==> src/rtl/uart_pkg.sv <==
// Shared UART constants, receiver state encoding and the bit-vote helper.
// The transmitter and receiver both derive their bit timing from these constants.
package uart_pkg;

    localparam int unsigned UART_CLK_HZ       = 12000000;
    localparam int unsigned UART_BAUD         = 115200;
    localparam int unsigned UART_CLKS_PER_BIT = UART_CLK_HZ / UART_BAUD;

    typedef enum logic [2:0] {
        IDLE,
        START,
        DATA,
        STOP,
        BREAK
    } uart_state_t;

    function automatic logic maj3(input logic a, input logic b, input logic c);
        return (a & b) | (a & c) | (b & c);
    endfunction

endpackage

==> src/rtl/uart_sync2.sv <==
// Two-flop synchronizer for asynchronous single-bit inputs (UART RX, buttons).
// Both flops reset to INIT so that an idle line reads as idle straight out of reset.
module uart_sync2 #(
    parameter logic INIT = 1'b1
) (
    input  logic clk,
    input  logic rst,
    input  logic d,
    output logic q
);

    logic meta;

    always_ff @(posedge clk) begin
        if (rst) begin
            meta <= INIT;
            q    <= INIT;
        end else begin
            meta <= d;
            q    <= meta;
        end
    end

endmodule

==> src/rtl/uart_rx.sv <==
// 8N1 UART receiver with 3-sample majority voting and a one-byte valid/ready holding register.
// Frame errors and overruns are reported as single-cycle pulses.
module uart_rx
    import uart_pkg::*;
#(
    parameter int unsigned CLKS_PER_BIT = UART_CLKS_PER_BIT
) (
    input  logic       sys_clk_i,
    input  logic       sys_rst_i,
    input  logic       uart_rx_i,
    output logic [7:0] uart_dat_o,
    output logic       uart_valid_o,
    input  logic       uart_ready_i,
    output logic       uart_frame_err_o,
    output logic       uart_overrun_o,
    output logic       uart_busy_o
);

    localparam int unsigned CW   = $clog2(CLKS_PER_BIT);
    localparam int unsigned HALF = CLKS_PER_BIT / 2;

    localparam logic [CW-1:0] CNT_LAST = CW'(CLKS_PER_BIT - 1);
    localparam logic [CW-1:0] SAMP_A   = CW'(HALF - 1);
    localparam logic [CW-1:0] SAMP_B   = CW'(HALF);
    localparam logic [CW-1:0] SAMP_C   = CW'(HALF + 1);

    logic          rx_s;
    uart_state_t   state;
    logic [CW-1:0] cnt;
    logic [2:0]    bit_idx;
    logic [7:0]    shreg;
    logic          samp_a;
    logic          samp_b;
    logic          decide;
    logic          bit_val;
    logic          drain;

    uart_sync2 #(
        .INIT (1'b1)
    ) u_sync (
        .clk (sys_clk_i),
        .rst (sys_rst_i),
        .d   (uart_rx_i),
        .q   (rx_s)
    );

    always_comb begin
        decide  = (cnt == SAMP_C);
        bit_val = maj3(samp_a, samp_b, rx_s);
        drain   = uart_valid_o & uart_ready_i;
    end

    always_ff @(posedge sys_clk_i) begin
        if (sys_rst_i) begin
            state            <= IDLE;
            cnt              <= '0;
            bit_idx          <= '0;
            shreg            <= '0;
            samp_a           <= 1'b1;
            samp_b           <= 1'b1;
            uart_dat_o       <= '0;
            uart_valid_o     <= 1'b0;
            uart_frame_err_o <= 1'b0;
            uart_overrun_o   <= 1'b0;
            uart_busy_o      <= 1'b0;
        end else begin
            uart_frame_err_o <= 1'b0;
            uart_overrun_o   <= 1'b0;
            if (drain) begin
                uart_valid_o <= 1'b0;
            end

            cnt <= (cnt == CNT_LAST) ? '0 : cnt + 1'b1;
            if (cnt == SAMP_A) begin
                samp_a <= rx_s;
            end
            if (cnt == SAMP_B) begin
                samp_b <= rx_s;
            end

            unique case (state)
                IDLE: begin
                    // The detection cycle counts as cycle 0 of the start bit.
                    cnt <= CW'(1);
                    if (!rx_s) begin
                        state       <= START;
                        uart_busy_o <= 1'b1;
                    end
                end
                START: begin
                    if (decide) begin
                        if (bit_val) begin
                            state       <= IDLE;
                            uart_busy_o <= 1'b0;
                        end else begin
                            state   <= DATA;
                            bit_idx <= '0;
                        end
                    end
                end
                DATA: begin
                    if (decide) begin
                        shreg   <= {bit_val, shreg[7:1]};
                        bit_idx <= bit_idx + 1'b1;
                        if (bit_idx == 3'd7) begin
                            state <= STOP;
                        end
                    end
                end
                STOP: begin
                    if (decide) begin
                        if (bit_val) begin
                            // A byte drained in this same cycle frees the slot for the new one.
                            if (!uart_valid_o || uart_ready_i) begin
                                uart_dat_o   <= shreg;
                                uart_valid_o <= 1'b1;
                            end else begin
                                uart_overrun_o <= 1'b1;
                            end
                            state       <= IDLE;
                            uart_busy_o <= 1'b0;
                        end else begin
                            uart_frame_err_o <= 1'b1;
                            state            <= BREAK;
                        end
                    end
                end
                BREAK: begin
                    if (rx_s) begin
                        state       <= IDLE;
                        uart_busy_o <= 1'b0;
                    end
                end
                default: begin
                    state       <= IDLE;
                    uart_busy_o <= 1'b0;
                end
            endcase
        end
    end

endmodule

==> config.mk <==
export PLATFORM = asap7
export DESIGN_NAME = uart_rx
export DESIGN_NICKNAME = d
export VERILOG_FILES = /design/src/rtl/uart_pkg.sv /design/src/rtl/uart_sync2.sv /design/src/rtl/uart_rx.sv
export SDC_FILE = /design/constraint.sdc
export NUM_CORES = 1
export LEC_CHECK = 0
export BUFFER_PORTS_ARGS = -buffer_cell BUFx3_ASAP7_75t_R
export CELL_PAD_IN_SITES_DETAIL_PLACEMENT = 1
export CELL_PAD_IN_SITES_GLOBAL_PLACEMENT = 1
export CORE_ASPECT_RATIO = 0.8
export CORE_MARGIN = 1
export CORE_UTILIZATION = 42
export CORNER = BC
export CTS_BUF_LIST = BUFx16f_ASAP7_75t_R
export DETAILED_ROUTE_END_ITERATION = 10
export PLACE_DENSITY_LB_ADDON = 0.08
export SLEW_MARGIN = 20
export SYNTH_ARGS = -nofsm -noshare
export SYNTH_HDL_FRONTEND = slang
export SYNTH_SLANG_ARGS = --single-unit
==> constraint.sdc <==
# times in ps, capacitances in fF
create_clock -name sys_clk_i -period 198 [get_ports sys_clk_i]
set_clock_uncertainty 20 [all_clocks]
set_input_delay 39.6 -clock sys_clk_i [delete_from_list [all_inputs] [get_ports sys_clk_i]]
set_output_delay 39.6 -clock sys_clk_i [all_outputs]
set_load 5 [all_outputs]
==> asap7_excerpts/config.mk <==
# Some lines of asap7/config.mk
# A value set with ?= is a default, which the design's own settings replace.
export DONT_USE_CELLS          = *x1p*_ASAP7* *xp*_ASAP7*
export DONT_USE_CELLS          += SDF* ICG*
export MIN_ROUTING_LAYER       ?= M2
export MIN_CLK_ROUTING_LAYER   ?= M4
export MAX_ROUTING_LAYER       ?= M7
==> asap7_excerpts/tech.lef <==
# Some lines of asap7/lef/asap7_tech_1x_201209.lef
LAYER M1
  TYPE ROUTING ;
  DIRECTION VERTICAL ;
  PITCH 0.036 ;
  WIDTH 0.018 ;
END M1
LAYER M2
  TYPE ROUTING ;
  DIRECTION HORIZONTAL ;
  WIDTH 0.018 ;
  PITCH 0.045 0.036 ;
END M2
LAYER M3
  TYPE ROUTING ;
  DIRECTION VERTICAL ;
  PITCH 0.036 ;
  WIDTH 0.018 ;
END M3
LAYER M4
  TYPE ROUTING ;
  DIRECTION HORIZONTAL ;
  PITCH 0.048 ;
  WIDTH 0.024 ;
END M4
LAYER M5
  TYPE ROUTING ;
  DIRECTION VERTICAL ;
  PITCH 0.048 ;
  WIDTH 0.024 ;
END M5
LAYER M6
  TYPE ROUTING ;
  DIRECTION HORIZONTAL ;
  PITCH 0.064 ;
  WIDTH 0.032 ;
END M6
LAYER M7
  TYPE ROUTING ;
  DIRECTION VERTICAL ;
  PITCH 0.064 ;
  WIDTH 0.032 ;
  TYPE ROUTING ;
  DIRECTION VERTICAL ;
END M7
# Some lines of asap7/lef/asap7sc7p5t_28_R_1x_220121a.lef
SITE asap7sc7p5t
  CLASS CORE ;
  SIZE 0.054 BY 0.270 ;
END asap7sc7p5t
==> asap7_excerpts/setRC.tcl <==
# Some lines of asap7/setRC.tcl
# kohm/um and fF/um, for estimates until the routed wires are extracted.
set_layer_rc -layer M2 -resistance 4.62311E-02 -capacitance 1.84542E-01
set_layer_rc -layer M3 -resistance 3.63251E-02 -capacitance 1.53955E-01
set_layer_rc -layer M4 -resistance 2.03083E-02 -capacitance 1.89434E-01
set_layer_rc -layer M5 -resistance 1.93005E-02 -capacitance 1.71593E-01
set_layer_rc -layer M6 -resistance 1.18619E-02 -capacitance 1.76146E-01
set_layer_rc -layer M7 -resistance 1.25311E-02 -capacitance 1.47030E-01
set_wire_rc -signal -resistance 3.23151E-02 -capacitance 1.73323E-01
set_wire_rc -clock -resistance 5.13971E-02 -capacitance 1.44549E-01
==> asap7_excerpts/cells.lib <==
/* Excerpt of the cell library that the flow read, with its values unchanged. It holds, for a
   selection of cell families, the type with the most total area after synthesis (run 1). Some cells
   of the worst setup path after layout (run 1) are included. Some of that path's arcs have their
   delay table, in full. Further tables are examples, with their first few index points only. All
   files have the units and conditions of the first. Other cells, attributes and tables are omitted.
   */
/* asap7/lib/NLDM/asap7sc7p5t_INVBUF_RVT_FF_nldm_220122.lib.gz */
library (asap7sc7p5t_INVBUF_RVT_FF_nldm_211120) {
  delay_model : table_lookup;
  capacitive_load_unit (1,ff);
  leakage_power_unit : "1pW";
  time_unit : "1ps";
  voltage_unit : "1V";
  nom_temperature : 0;
  nom_voltage : 0.77;
  operating_conditions (PVT_0P77V_0C) {
    process : 1;
    temperature : 0;
    voltage : 0.77;
  }
  lu_table_template (delay_template_7x7_x1) {
    variable_1 : input_net_transition;
    variable_2 : total_output_net_capacitance;
  }
  cell (BUFx6f_ASAP7_75t_R) {
    area : 0.1458;
    pin (Y) {
      direction : output;
      function : "A";
      timing () {
        related_pin : "A";
        timing_sense : positive_unate;
        timing_type : combinational;
        cell_fall (delay_template_7x7_x1) {
          index_1 ("5, 10, 20, 40, 80, 160, 320");
          index_2 ("2.88, 5.76, 11.52, 23.04, 46.08, 92.16, 184.32");
          values ( \
            "11.6621, 13.293, 16.0337, 20.8956, 30.1405, 48.369, 84.7359", \
            "13.3651, 14.9841, 17.745, 22.5971, 31.841, 50.0699, 86.4332", \
            "16.4406, 18.0847, 20.795, 25.6444, 34.9128, 53.1437, 89.5148", \
            "20.8547, 22.59, 25.426, 30.38, 39.6808, 57.9089, 94.2168", \
            "27.0463, 28.9333, 31.9833, 37.1106, 46.4456, 64.7215, 101.006", \
            "35.7222, 37.8226, 41.1084, 46.4533, 55.8543, 74.0139, 110.301", \
            "48.2373, 50.5824, 54.2681, 60.1279, 69.7688, 87.9994, 124.265" \
          );
        }
      }
    }
    pin (A) {
      direction : input;
      capacitance : 1.33316;
      rise_capacitance : 1.33316;
      fall_capacitance : 1.32962;
    }
  }
  cell (INVx1_ASAP7_75t_R) {
    area : 0.04374;
    leakage_power () {
      value : 32.6162;
    }
    pin (Y) {
      direction : output;
      function : "!A";
    }
    pin (A) {
      direction : input;
      capacitance : 0.683716;
      rise_capacitance : 0.683678;
      fall_capacitance : 0.683716;
    }
  }
}
/* asap7/lib/NLDM/asap7sc7p5t_OA_RVT_FF_nldm_211120.lib.gz */
library (asap7sc7p5t_OA_RVT_FF_nldm_211120) {
  cell (OA211x2_ASAP7_75t_R) {
    area : 0.11664;
    leakage_power () {
      value : 109.87;
    }
    pin (Y) {
      direction : output;
      function : "(A1 * B * C) + (A2 * B * C)";
    }
    pin (A1) {
      direction : input;
      capacitance : 0.541166;
      rise_capacitance : 0.536639;
      fall_capacitance : 0.541166;
    }
    pin (A2) {
      direction : input;
      capacitance : 0.570419;
      rise_capacitance : 0.570067;
      fall_capacitance : 0.570419;
    }
    pin (B) {
      direction : input;
      capacitance : 0.437017;
      rise_capacitance : 0.437017;
      fall_capacitance : 0.430291;
    }
    pin (C) {
      direction : input;
      capacitance : 0.447261;
      rise_capacitance : 0.447261;
      fall_capacitance : 0.439142;
    }
  }
}
/* asap7/lib/NLDM/asap7sc7p5t_SIMPLE_RVT_FF_nldm_211120.lib.gz */
library (asap7sc7p5t_SIMPLE_RVT_FF_nldm_250407) {
  lu_table_template (delay_template_7x7) {
    variable_1 : input_net_transition;
    variable_2 : total_output_net_capacitance;
  }
  cell (NAND2x1_ASAP7_75t_R) {
    area : 0.08748;
    cell_leakage_power : 73.0228;
    leakage_power () {
      value : 73.0228;
    }
    pin (Y) {
      direction : output;
      function : "(!A) + (!B)";
    }
    pin (A) {
      direction : input;
      capacitance : 1.07898;
      rise_capacitance : 1.07898;
      fall_capacitance : 1.04531;
    }
    pin (B) {
      direction : input;
      capacitance : 1.08055;
      rise_capacitance : 1.07894;
      fall_capacitance : 1.08055;
    }
  }
  cell (OR4x2_ASAP7_75t_R) {
    area : 0.11664;
    pin (Y) {
      direction : output;
      function : "(A) + (B) + (C) + (D)";
      timing () {
        related_pin : "D";
        timing_sense : positive_unate;
        timing_type : combinational;
        cell_fall (delay_template_7x7) {
          index_1 ("5, 10, 20, 40, 80, 160, 320");
          index_2 ("1.44, 2.88, 5.76, 11.52, 23.04, 46.08, 92.16");
          values ( \
            "31.6042, 34.883, 40.1276, 48.715, 63.5289, 91.0191, 144.699", \
            "32.4115, 35.6892, 40.9294, 49.5161, 64.3388, 91.8198, 145.517", \
            "33.878, 37.1541, 42.398, 50.9912, 65.8296, 93.2851, 147.001", \
            "36.5125, 39.7872, 45.0362, 53.6431, 68.4778, 95.9595, 149.639", \
            "40.348, 43.728, 49.1391, 57.9138, 72.9152, 100.441, 154.157", \
            "46.912, 50.4229, 55.989, 64.9699, 80.2001, 108.002, 161.838", \
            "59.0881, 62.8772, 68.7907, 78.2543, 93.878, 121.819, 175.719" \
          );
        }
      }
    }
    pin (A) {
      direction : input;
      capacitance : 0.656953;
      rise_capacitance : 0.656953;
      fall_capacitance : 0.655805;
    }
    pin (B) {
      direction : input;
      capacitance : 0.61397;
      rise_capacitance : 0.602273;
      fall_capacitance : 0.61397;
    }
    pin (C) {
      direction : input;
      capacitance : 0.611683;
      rise_capacitance : 0.599487;
      fall_capacitance : 0.611683;
    }
    pin (D) {
      direction : input;
      capacitance : 0.629715;
      rise_capacitance : 0.616013;
      fall_capacitance : 0.629715;
    }
  }
}
/* asap7/lib/NLDM/asap7sc7p5t_SEQ_RVT_FF_nldm_220123.lib */
library (asap7sc7p5t_SEQ_RVT_FF_nldm_220123) {
  power_lut_template (passive_power_template_7x1) {
    variable_1 : input_transition_time;
  }
  cell (DFFHQNx1_ASAP7_75t_R) {
    area : 0.2916;
    leakage_power () {
      value : 150.698;
    }
    pin (QN) {
      direction : output;
      function : "IQN";
    }
    pin (CLK) {
      direction : input;
      capacitance : 0.52201;
      rise_capacitance : 0.517449;
      fall_capacitance : 0.52201;
      internal_power () {
        when : "(!D * !QN)";
        fall_power (passive_power_template_7x1) {
          index_1 ("5, 10");
          values ( \
            "0.729938, 0.724046" \
          );
        }
      }
    }
    pin (D) {
      direction : input;
      capacitance : 0.62135;
      rise_capacitance : 0.62135;
      fall_capacitance : 0.619256;
    }
    ff (IQN,IQNN) {
      clocked_on : "CLK";
      next_state : "!D";
    }
  }
}
# Yosys cells after proc, flatten, opt, wreduce, memory -nomap -nowiden
# Index checks and enable logic that the tools add are counted.
classes:
  n_addsub: 2
  n_eq_ne: 18
  n_mux: 27
  n_bitwise: 10
  n_reduce_logical: 13
op_table:
  columns: ["operator", "n"]
  rows:
  - ["$mux 3", 10]
  - ["$eq 7x6->1 const B", 3]
  - ["$pmux 3 s5", 1]
  - ["$mux 1", 13]
  - ["$ne 2x2->1 const B", 6]
  - ["$reduce_and 4->1", 2]
  - ["$add 7x1->7 const B", 1]
  - ["$eq 7x7->1 const B", 1]
  - ["$eq 3x2->1 const B", 2]
  - ["$eq 3x3->1 const B", 2]
  - ["$ne 2x1->1 const B", 3]
  - ["$pmux 3 s2", 1]
  - ["$reduce_and 6->1", 1]
  - ["$reduce_or 3->1", 2]
  - ["$reduce_and 5->1", 1]
  - ["$and 1x1->1", 4]
  - ["$not 1->1", 4]
  - ["$pmux 1 s4", 1]
  - ["$reduce_or 4->1", 1]
  - ["$add 3x1->3 const B", 1]
  - ["$eq 3x1->1 const B", 1]
  - ["$logic_not 3->1", 1]
  - ["$mux 2", 1]
  - ["$or 1x1->1", 2]
  - ["5 further kinds", 5]
word_totals:
  reg_bits: 37
  input_bits: 4
  out_inout_bits: 12
  word_cells: 84

# Longest topological paths before layout
# Gate-level depths: netlist (run 1).
depth:
  ltp_word: 6
  mapped_depth: 7

# By module
# From an unflattened synthesis (run 1), not the netlist that was laid out.
hier_totals:
  hier_cells: 200
  area_unflattened_um2: 25.909
modules_own_cells:
  columns: ["mod", "n_inst", "cells_per_inst", "area_per_inst_um2"]
  rows:
  - ["uart_rx", 1, 194, 24.903]
  - ["uart_sync2", 1, 6, 1.006]

# Worst setup path after synthesis (run 1)
# OpenSTA, ideal clock, no wires.
synth_path:
  path_type: "register -> register"
  from: "register cnt[3]"
  to: "register shreg[4]"
  setup_ps: 15.2
  arrival_ps: 183.5
  setup_slack_ps: -20.6
  stages_incl_launch_ff: 8
  n_path_buf: 2
  synth_period_minus_slack_ps: 218.6
  path_cell_list: "DFFHQNx1 INVx3 OR4x2 OR4x1 BUFx3 BUFx4f NAND2x1 OA211x2"
synth_via:
  elab_chain_len: 2
synth_lines:
  columns: ["item", "line", "text"]
  rows:
  - ["start, declared", "uart_rx.sv:29", "logic [CW-1:0] cnt;"]
  - ["start signal, assigned", "uart_rx.sv:73", "cnt <= (cnt == CNT_LAST) ? '0 : cnt + 1'b1;"]
  - ["$eq 7x6->1", "uart_rx.sv:48", "decide = (cnt == SAMP_C);"]
  - ["$reduce_and 2->1 (no source line)", null, null]
  - ["end signal, assigned", "uart_rx.sv:103", "shreg <= {bit_val, shreg[7:1]};"]
  - ["end, declared", "uart_rx.sv:31", "logic [7:0] shreg;"]
# Every way passes these cells.
# A chain may end at the register's enable or synchronous reset.

# Final worst setup path (run 1)
layout_path:
  from: "register cnt[6]"
  to: "register bit_idx[1]"
layout_via:
  elab_chain_len: 3
  elab_cells_between_ends: 4
layout_lines:
  columns: ["item", "line", "text"]
  rows:
  - ["$eq 7x6->1 (*)", "uart_rx.sv:48", null]
  - ["$ne 2x2->1 (no source line)", null, null]
  - ["$reduce_and 4->1 (no source line) (*)", null, null]
  - ["end signal, assigned", "uart_rx.sv:104", "bit_idx <= bit_idx + 1'b1;"]
  - ["end, declared", "uart_rx.sv:30", "logic [2:0] bit_idx;"]
# Mark *: on every way between the ends. The rest lies on a longest branch, timed or not.

# Cells and area after synthesis (run 1), for the excerpt's cell types
synth_cell_usage:
  columns: ["lib_cell", "n", "area_um2"]
  rows:
  - ["DFFHQNx1", 37, 10.789]
  - ["OA211x2", 17, 1.983]
  - ["INVx1", 31, 1.356]
  - ["NAND2x1", 13, 1.137]
  - ["BUFx6f", 1, 0.146]
  - ["OR4x2", 1, 0.117]
  - ["types not in the excerpt (26)", 100, 9.929]
  - ["all cells", 200, 25.457]

# Slew, load and delay along the final worst setup path (run 1)
# Loads are pin plus wire capacitance. Wire resistance can move a delay away from a plain table lookup.
layout_path_start:
  path_type: "register -> register"
  launch_clock_arrival_ps: 30.9
layout_arcs:
  columns: ["lib_cell", "arc", "edge_in_out", "wire_delay_in_ps", "input_transition_ps", "fanout", "output_load_fF", "arc_delay_ps", "out_arrival_ps"]
  rows:
  - ["DFFHQNx1", "CLK -> QN", "rise -> rise", 0.0, 7.8, 2, 2.33, 41.2, 72.1]
  - ["INVx2", "A -> Y", "rise -> fall", 0.2, 22.9, 2, 1.50, 7.3, 79.7]
  - ["OR4x2", "D -> Y", "fall -> fall", 0.2, 9.0, 2, 1.53, 32.4, 112.3]
  - ["BUFx3", "A -> Y", "fall -> fall", 0.2, 12.2, 2, 2.20, 15.2, 127.7]
  - ["OR4x1", "A -> Y", "fall -> fall", 0.2, 7.3, 2, 2.07, 27.0, 154.9]
  - ["BUFx6f", "A -> Y", "fall -> fall", 0.2, 17.3, 8, 10.18, 18.6, 173.6]
  - ["OAI21x1", "A2 -> Y", "fall -> rise", 1.8, 14.5, 1, 0.51, 9.0, 184.4]
  - ["OA211x2", "B -> Y", "rise -> rise", 0.0, 10.5, 1, 0.79, 19.8, 204.2]
layout_capture:
  arrival_ps: 204.3
  required_ps: 198.6
  setup_slack_ps: -5.7

==> results by group, run 1 <==
Power
  • Switch Pwr: 0.1359 mW
  • Gate power share: 5.4%
  • Overall Power: 0.6740 mW
  • Pint: 0.5382 mW
  • Max IR drop VDD: 0.006745 V
  • Clock power frac: 51.7%
  • Lkg Pwr: 25.82 nW
  • P per Cell Area: 20130 nW/µm²
  • Sw frac: 20.15%
  • Reg power frac: 42.9%

STA
  • Fin. Hold Viols: 0
  • Max-slew violations: 0
  • # setup viols final: 12
  • Tcrit/Tclk final: 102.9%
  • Final min period: 203.7 ps
  • Hold slack: 2.003 ps
  • Relative slew slack: 79.56%
  • Slew @ Worst Pin: 65.42 ps
  • Setup ws final: -5.739 ps
  • Max Freq: 4908 MHz
  • RSZ-0062 raised after global routing: true
  • Setup TNS: -41.22 ps

Synthesis
  • Synth Instances: 200
  • Mapped Nets: 204
  • Unique masters post-synth: 32
  • Area leader, netlist: DFFHQNx1
  • Mapped cell area: 25.46 µm²
  • Yosys reg bits: 37
  • Sequential fraction of the synthesis area: 42.38%
  • Ys Warns: 1
  • Synth area leaders: DFFHQNx1 (42%), OA211x2 (7.8%), INVx1 (5.3%)
  • Mapped Avg Cell Area: 0.1273 µm²
  • Post-synth top area share: 42.38%

Worst setup path
  • Max stage delay on crit path: 41 ps
  • Slowest CP cell: DFFHQNx1
  • Reg2reg setup slack: -6 ps
  • Worst Setup SP: cnt[6]
  • Setup crit end kind: register
  • Crit path launch type: register
  • Crit path arrival time: 204 ps
  • Register-to-Register Path Depth: 7
  • Maximum fanout along the worst path: 8
  • Worst Path Class, Setup: reg2reg
  • Critical Path End: bit_idx[1]
  • Worst Path Required: 199 ps
  • Worst R2R End: bit_idx[1]
  • Crit path cell chain: INVx2 > OR4x2 > BUFx3 > OR4x1 > BUFx6f > OAI21x1 > OA211x2
  • Launching point of the worst reg2reg path: cnt[6]

Route
  • Drt initial violations: 31
  • Vias per cell: 6.228
  • Post-route ant nets: 0
  • DRC: 0
  • Routed len/inst: 1.691 µm
  • Via count: 1912
  • Routed WL: 519 µm
  • Drt first pass iters: 2

GRT
  • M2 usage: 16.00%
  • First-pass GRT wire length: 852 µm
  • Busiest grt layer: M2
  • Number of global-route vias before repair: 1906
  • Total global-route track usage: 7.082%
  • M4 usage: 2.109%
  • Grt M3 use: 14.32%
  • Largest net degree at the start of global routing: 14
  • Grt ovf: 0

Placement
  • Place WS: -11.71 ps
  • Placed insts: 290
  • Placed cell area: 30.66 µm²
  • Routability cong.: 0.5338
  • Final HPWL DP: 382.2 µm
  • Port buffer count: 15

Cells and area
  • Layout cell share with drive strength beyond 1: 47.08%
  • Most common cell after layout, fill and taps aside: BUFx3
  • Area Overhead vs Synth: 31.56%
  • Multi-input logic area: 12.51 µm²
  • Final Net Count: 261
  • Ant diodes: 0
  • Final Non-Filler Cells: 307
  • Most frequent cells in the layout: BUFx3 (54), DFFHQNx1 (37), INVx1 (31)
  • Final-layout fill cell count: 427
  • Final core utilization: 57.43%
  • Sequential cell area: 10.79 µm²
  • Final instance area: 33.49 µm²

Clock tree
  • Clock sinks: 37
  • Clock transition at path regs: 8 ps
  • CTS tree: done
  • Worst skew pair latency: 31 ps
  • Root Driver: BUFx16f
  • Total CTS buffers: 5
  • H-tree Lvls: 2
  • Clock Path Buffers: 2

Die
  • IO Pins: 16
  • Rows: 25
  • Die ar.: 95.94 µm²
  • Core ar.: 58.32 µm²
  • Die width: 10.70 µm
  • Die Ht: 8.963 µm
  • Starting Density: 43.65%

Outcome
  • Status: finished with violations
  • Failing checks: negative setup slack

Worst hold path
  • Worst Hold Path Cells: 2
  • Worst hold path class: in2reg

Job
  • Max_cap viols: 0
[how the worst min path moves through the flow]
stage                      startpoint     endpoint  slack, ps
after floorplan           u_sync.meta     u_sync.q         10
after global placement    u_sync.meta     u_sync.q         11
after detailed placement  u_sync.meta     u_sync.q         11
after CTS                   uart_rx_i  u_sync.meta          1
after global routing        uart_rx_i  u_sync.meta        0.9
final                       uart_rx_i  u_sync.meta          2
[final cells by class]
cell class | instances | share of cell area, %
multi-input combinational | 120 | 37.35
clock buffer | 5 | 4.789
inverter | 33 | 4.484
timing repair buffer | 60 | 16.50
sequential | 37 | 32.22
tap | 50 | 4.353
clock inverter | 2 | 0.3047
[Yosys cell counts]
master    number
OR5x1          1
OR3x1         11
AND5x1         5
DFFHQNx1      37
AND2x2        10
OR2x2          9
BUFx6f         1
XNOR2x2        2
OAI21x1        5
XOR2x2         2
BUFx2          7
AND4x1         2
INVx3          1
BUFx3          1
NAND2x1       13
AO21x1         6
AOI21x1        2
AND3x1        10
INVx2          1
INVx1         31
AO221x1        1
OA211x2       17
NAND3x1        2
MAJx2          1
OR4x2          1
AO32x1         1
BUFx4f         1
OA22x2         1
OA21x2         6
OR4x1          3
OA31x2         1
NOR2x1         8
[state kept, by name, summed over array words and instances (netlist names)]
| register | count |
|---|---|
| uart_frame_err_o | 1 |
| u_sync.meta | 1 |
| bit_idx | 3 |
| uart_valid_o | 1 |
| uart_dat_o | 8 |
| uart_busy_o | 1 |
| shreg | 8 |
| samp_b | 1 |
| state | 3 |
| u_sync.q | 1 |
| uart_overrun_o | 1 |
| cnt | 7 |
| samp_a | 1 |
[per-layer routing]
metal	wire [µm]	vias to the layer above
M1	-	786
M2	220	1052
M3	252	58
M4	34	16
M5	11	0
M6	0	0
M7	0	-
[power groups by stage]
stage	Combinational (mW)	Sequential [mW]	Clock, mW
after floorplan	0.0216	0.296	0
after global placement	0.0329	0.296	0
after detailed placement	0.0336	0.296	0
after CTS	0.0356	0.289	0.350
after global routing	0.0378	0.289	0.359
final	0.0365	0.289	0.348
[cell families (layout without fill, tap and decap cells)]
kind of cell | after synthesis | count (layout) | share of synthesized area (%)
XOR/XNOR | 4 | 4 | 2.520
adder cells (fa/ha/maj) | 1 | 1 | 0.5155
AO/OA/AOI/OAI | 40 | 40 | 17.93
buffers and inverters | 43 | 100 | 9.221
flip-flops | 37 | 37 | 42.38
AND/OR/NAND/NOR | 75 | 75 | 27.43
[timing repair]
action / in CTS / in global routing
setup buffers: 7 / 2
hold buffers: 0 / 0
gates resized for setup: 0 / 4
pin swaps: 11 / 8
endpoints found under the setup margin: 19 / 19
cloned: 1 / 0
[worst max-delay path, delay by kind of cell, from the launching register on]
| kind | cells | cell delay, ps |
|---|---|---|
| buffers and inverters | 3 | 41 |
| and+or+nand+nor | 2 | 59 |
| AOI/OAI and AO/OA | 2 | 29 |
| DFF | 1 | 41 |
Note: power is estimated with default switching activity, not from simulation.
==> inputs of run 2 (changes only) <==
- CORE_UTILIZATION: 42 -> 43
- SLEW_MARGIN: 20 -> not set
- SYNTH_HIERARCHICAL: not set -> 1
- SYNTH_MINIMUM_KEEP_SIZE: not set -> 0
==> results by group, run 2 <==
Worst setup path
  • Register-to-Register Path Depth: 6
  • Maximum fanout along the worst path: 8
  • Slowest CP cell: DFFHQNx1
  • Launching point of the worst reg2reg path: cnt[3]
  • Crit path launch type: register
  • Max stage delay on crit path: 43 ps
  • Crit path arrival time: 207 ps
  • Crit path cell chain: INVx3 > OR4x1 > OR5x1 > BUFx6f > NAND2x1 > OA211x2
  • Critical Path End: uart_dat_o[2]
  • Worst R2R End: uart_dat_o[2]
  • Worst Path Class, Setup: reg2reg
  • Setup crit end kind: register
  • Reg2reg setup slack: -8 ps
  • Worst Setup SP: cnt[3]
  • Worst Path Required: 199 ps

GRT
  • First-pass GRT wire length: 837 µm
  • Grt ovf: 0
  • Number of global-route vias before repair: 1792
  • Total global-route track usage: 6.979%
  • Largest net degree at the start of global routing: 20

Placement
  • Routability cong.: 0.5589
  • Final HPWL DP: 374.3 µm
  • Port buffer count: 15
  • Placed cell area: 30.27 µm²

Power
  • Overall Power: 0.7242 mW
  • Max IR drop VDD: 0.006490 V
  • Lkg Pwr: 24.21 nW
  • P per Cell Area: 22020 nW/µm²

Die
  • Die Ht: 8.942 µm
  • Rows: 25
  • Core ar.: 58.32 µm²
  • Die ar.: 95.48 µm²
  • IO Pins: 16
  • Die width: 10.68 µm
  • Starting Density: 44.43%

Synthesis
  • Mapped cell area: 25.91 µm²
  • Area leader, netlist: DFFHQNx1
  • Unique masters post-synth: 35
  • Yosys reg bits: 37
  • Mapped Avg Cell Area: 0.1295 µm²
  • Ys async rst share: 0%
  • Most frequent cells after synthesis: DFFHQNx1 (37), INVx1 (34), NAND2x1 (19)
  • Mapped Nets: 204
  • Synth Instances: 200
  • Ys Warns: 33
  • Most frequent cell after synthesis: DFFHQNx1
  • Ys flop type: DFFHQNx1
  • Synth area leaders: DFFHQNx1 (42%), OA211x2 (7.7%), NAND2x1 (6.4%)
  • Sequential fraction of the synthesis area: 41.64%
  • Post-synth top area share: 41.64%

STA
  • Relative slew slack: 88.92%
  • Hold slack: 4.429 ps
  • # setup viols final: 17
  • Slew @ Worst Pin: 35.47 ps
  • Max-slew violations: 0
  • Setup ws final: -7.535 ps
  • RSZ-0062 raised after global routing: true
  • Final min period: 205.5 ps
  • Setup TNS: -87.08 ps
  • Tcrit/Tclk final: 103.8%
  • Max Freq: 4865 MHz
  • Fin. Hold Viols: 0

Cells and area
  • Ant diodes: 0
  • Most frequent cells in the layout: BUFx3 (46), DFFHQNx1 (36), INVx1 (34)
  • Final instance area: 32.89 µm²
  • Final Net Count: 252
  • Most common cell after layout, fill and taps aside: BUFx3
  • Area Overhead vs Synth: 26.95%
  • Layout cell share with drive strength beyond 1: 43.78%
  • Top Registers: shreg (8), uart_dat_o (8), cnt (7)

Route
  • Drt first pass iters: 2
  • Drt initial violations: 34
  • Post-route ant nets: 0
  • Vias per cell: 6.197
  • Routed WL: 509 µm
  • Via count: 1853
  • DRC: 0
  • Routed len/inst: 1.702 µm

Clock tree
  • H-tree Lvls: 2
  • Total CTS buffers: 5
  • Worst skew pair latency: 32 ps
  • Clock Path Buffers: 2
  • Clock transition at path regs: 8 ps
  • Clock sinks: 37
  • Root Driver: BUFx16f
  • CTS tree: done

Outcome
  • Failing checks: negative setup slack
  • Status: finished with violations

Worst hold path
  • Worst hold path class: in2reg

Job
  • Max_cap viols: 0
==> run 2: cell count changes in the layout (fill, tap and decap cells not counted), sizes merged, moves of 3 or more <==
cell / delta
NAND2: +7
OR4: +4
AND2: -3
OR2: -7
INV: +6
AND3: -4
BUF: -9
==> run 2: repair_timing <==
| item | 4_1_cts | 5_1_grt |
|---|---|---|
| pin swaps | 6 | 3 |
| hold buffers | 0 | 0 |
| setup buffers | 3 | 3 |
| gates cloned | 0 | 1 |
| resized for setup | 1 | 2 |
| endpoints found under the setup margin | 20 | 21 |
==> run 2: where the power goes <==
part           total, mW  switching [mW]  internal (mW)
logic             0.0741          0.0391         0.0350
clock network      0.356           0.122          0.234
registers          0.294         0.00351          0.291
total              0.724           0.164          0.560
==> run 2: worst min path at each step <==
stage / start / endpoint / cells after the start / slack [ps]
after floorplan: u_sync/meta / u_sync/q / 1 / 13
after global placement: u_sync/meta / u_sync/q / 1 / 14
after detailed placement: u_sync/meta / u_sync/q / 1 / 15
after CTS: uart_ready_i / uart_overrun_o / 3 / 4
after global routing: uart_rx_i / u_sync/meta / 2 / 4
final: uart_ready_i / uart_overrun_o / 3 / 4
==> run 2: kinds of logic (layout without fill, tap and decap cells) <==
family / after synthesis / after routing / share of synthesized area [%]
AOI/OAI and AO/OA: 41 / 41 / 18.46
adders and majority gates: 2 / 2 / 1.013
and+or+nand+nor: 68 / 68 / 25.04
buffers and inverters: 48 / 97 / 11.37
xor gates and xnor gates: 4 / 4 / 2.476
DFF: 37 / 37 / 41.64
==> run 2: critical path, delay by kind of cell, from the launching register on <==
family	cells	cell delay (ps)
compound gates	1	20
buf+inv	2	26
flops	1	43
simple gates	3	84
==> run 2: final cells by class <==
class | count | area (µm²)
timing repair buffer | 51 | 4.680
multi-input combinational | 115 | 12.42
clock inverter | 3 | 0.1750
inverter | 38 | 1.750
fill | 424 | 25.43
tap | 50 | 1.458
clock buffer | 5 | 1.604
sequential | 37 | 10.80
==> run 2: through the flow <==
step | util [%] | setup slack [ps] | std cells
final | 56.40 | -7.535 | 299
after global routing | 56.40 | -12.79 | 299
after CTS | 55.43 | -6.597 | 295
after detailed placement | 51.90 | -10.18 | 284
after global placement | 51.90 | -7.034 | 284
after floorplan | - | -26.17 | 200
==> run 2: metal layers <==
metal  wire [µm]  vias to the layer above  track usage [%]
M4            25                       13            2.368
M1             -                      766                -
M7             0                        -                0
M2           225                     1022            15.99
M6             0                        0                0
M3           245                       52            13.62
M5            12                        0            1.865
==> inputs of run 3 (changes only) <==
- RECOVER_POWER: not set -> 25
==> results by group, run 3 (synthesized netlist as in run 2, its figures left out) <==
Power
  • Lkg Pwr: 24.05 nW
  • Overall Power: 0.7248 mW
  • Max IR drop VDD: 0.006492 V
  • P per Cell Area: 22070 nW/µm²

STA
  • Final min period: 205.5 ps
  • Hold slack: 4.396 ps
  • Tcrit/Tclk final: 103.8%
  • Fin. Hold Viols: 0
  • Setup ws final: -7.542 ps
  • Slew @ Worst Pin: 35.10 ps
  • Relative slew slack: 89.03%
  • RSZ-0062 raised after global routing: true
  • Max-slew violations: 0
  • # setup viols final: 17
  • Max Freq: 4865 MHz

Worst hold path
  • Worst min-delay path startpoint: uart_ready_i
  • Worst hold path class: in2reg
  • Worst Hold End: uart_overrun_o
  • Worst Hold Path Cells: 3

Placement
  • Final HPWL DP: 374.3 µm
  • Port buffer count: 15
  • Placed cell area: 30.27 µm²
  • Routability cong.: 0.5589

Route
  • DRC: 0
  • Via count: 1849
  • Drt initial violations: 34
  • Post-route ant nets: 0
  • Routed len/inst: 1.699 µm
  • Drt first pass iters: 3
  • Vias per cell: 6.184
  • Routed WL: 508 µm

Worst setup path
  • Crit path arrival time: 207 ps
  • Max stage delay on crit path: 43 ps
  • Setup crit end kind: register
  • Worst Path Class, Setup: reg2reg
  • Crit path launch type: register
  • Worst Setup SP: cnt[3]
  • Crit path cell chain: INVx3 > OR4x1 > OR5x1 > BUFx6f > NAND2x1 > OA211x2
  • Register-to-Register Path Depth: 6
  • Worst Path Required: 199 ps
  • Slowest CP cell: DFFHQNx1
  • Maximum fanout along the worst path: 8
  • Launching point of the worst reg2reg path: cnt[3]
  • Reg2reg setup slack: -8 ps
  • Worst R2R End: uart_dat_o[2]

GRT
  • First-pass GRT wire length: 837 µm
  • Number of global-route vias before repair: 1792
  • Largest net degree at the start of global routing: 20
  • Total global-route track usage: 6.979%
  • Grt ovf: 0

Cells and area
  • Most frequent cells in the layout: BUFx3 (42), DFFHQNx1 (36), INVx1 (34)
  • Final Net Count: 252
  • Final-layout fill cell count: 426
  • Layout cell share with drive strength beyond 1: 43.78%
  • Top Registers: shreg (8), uart_dat_o (8), cnt (7)
  • Most common cell after layout, fill and taps aside: BUFx3
  • Ant diodes: 0
  • Area Overhead vs Synth: 26.73%
  • Final instance area: 32.83 µm²

Clock tree
  • Clock transition at path regs: 8 ps
  • Clock sinks: 37
  • Total CTS buffers: 5
  • CTS tree: done
  • Clock Path Buffers: 2
  • Hold Buf Count CTS: 0
  • Worst skew pair latency: 32 ps
  • Root Driver: BUFx16f
  • H-tree Lvls: 2

Die
  • Die ar.: 95.48 µm²
  • IO Pins: 16
  • Rows: 25
  • Core ar.: 58.32 µm²
  • Starting Density: 44.43%
  • Die Ht: 8.942 µm
  • Die width: 10.68 µm

Outcome
  • Failing checks: negative setup slack
  • Status: finished with violations

Job
  • Max_cap viols: 0
==> run 3: changes by cell type in the layout (fill, tap and decap cells not counted) <==
| cell | before | now |
|---|---|---|
| BUFx3 | 46 | 42 |
| BUFx2 | 1 | 5 |
==> run 3: worst max-delay path, delay by kind of cell (launching register included) <==
family	cells	cell delay, ps
and+or+nand+nor	3	84
DFF	1	43
buffers and inverters	2	26
AOI/OAI and AO/OA	1	20
==> run 3: worst max-delay path by stage <==
stage,end,cells past startpoint
5_1_grt,uart_dat_o[2],6
3_3_place_gp,shreg[6],6
2_1_floorplan,shreg[6],8
3_5_place_dp,shreg[5],6
6_report,uart_dat_o[2],6
4_1_cts,uart_dat_o[2],6
==> run 3: routing by layer <==
metal	track usage [%]	up-vias	routed length [µm]
M1	-	766	-
M2	15.99	1013	226
M3	13.62	57	244
M4	2.368	13	24
M5	1.865	0	13
M6	0	0	0
M7	0	-	0
==> run 3: power breakdown <==
part	internal, mW	switching, mW	total, mW
registers	0.291	0.00353	0.294
clock network	0.234	0.122	0.356
logic	0.0350	0.0392	0.0742
total	0.560	0.165	0.725
==> run 3: metrics by stage <==
step	setup TNS (ps)	std cells	util [%]	worst slack, ps
after detailed placement	-126.2	284	51.90	-10.18
final	-87.02	299	56.30	-7.542
after CTS	-70.42	295	55.43	-6.597
after global routing	-180.9	299	56.30	-12.79
after global placement	-85.97	284	51.90	-7.034
after floorplan	-306.2	200	-	-26.17
==> run 3: area by class of cell <==
cell class                      instances  area (µm²)  area share, %
Clock inverter                          3      0.1750         0.5329
Inverter                               38       1.750          5.329
Tap cell                               50       1.458          4.440
Timing Repair Buffer                   51       4.622          14.08
Multi-Input combinational cell        115       12.42          37.83
Sequential cell                        37       10.80          32.90
Clock buffer                            5       1.604          4.885
==> run 3: what timing repair did <==
| action | 4_1_cts | 5_1_grt |
|---|---|---|
| pin swaps | 6 | 3 |
| gates cloned | 0 | 1 |
| endpoints found under the setup margin | 20 | 21 |
| gates resized for setup | 1 | 2 |
| setup buffers | 3 | 3 |
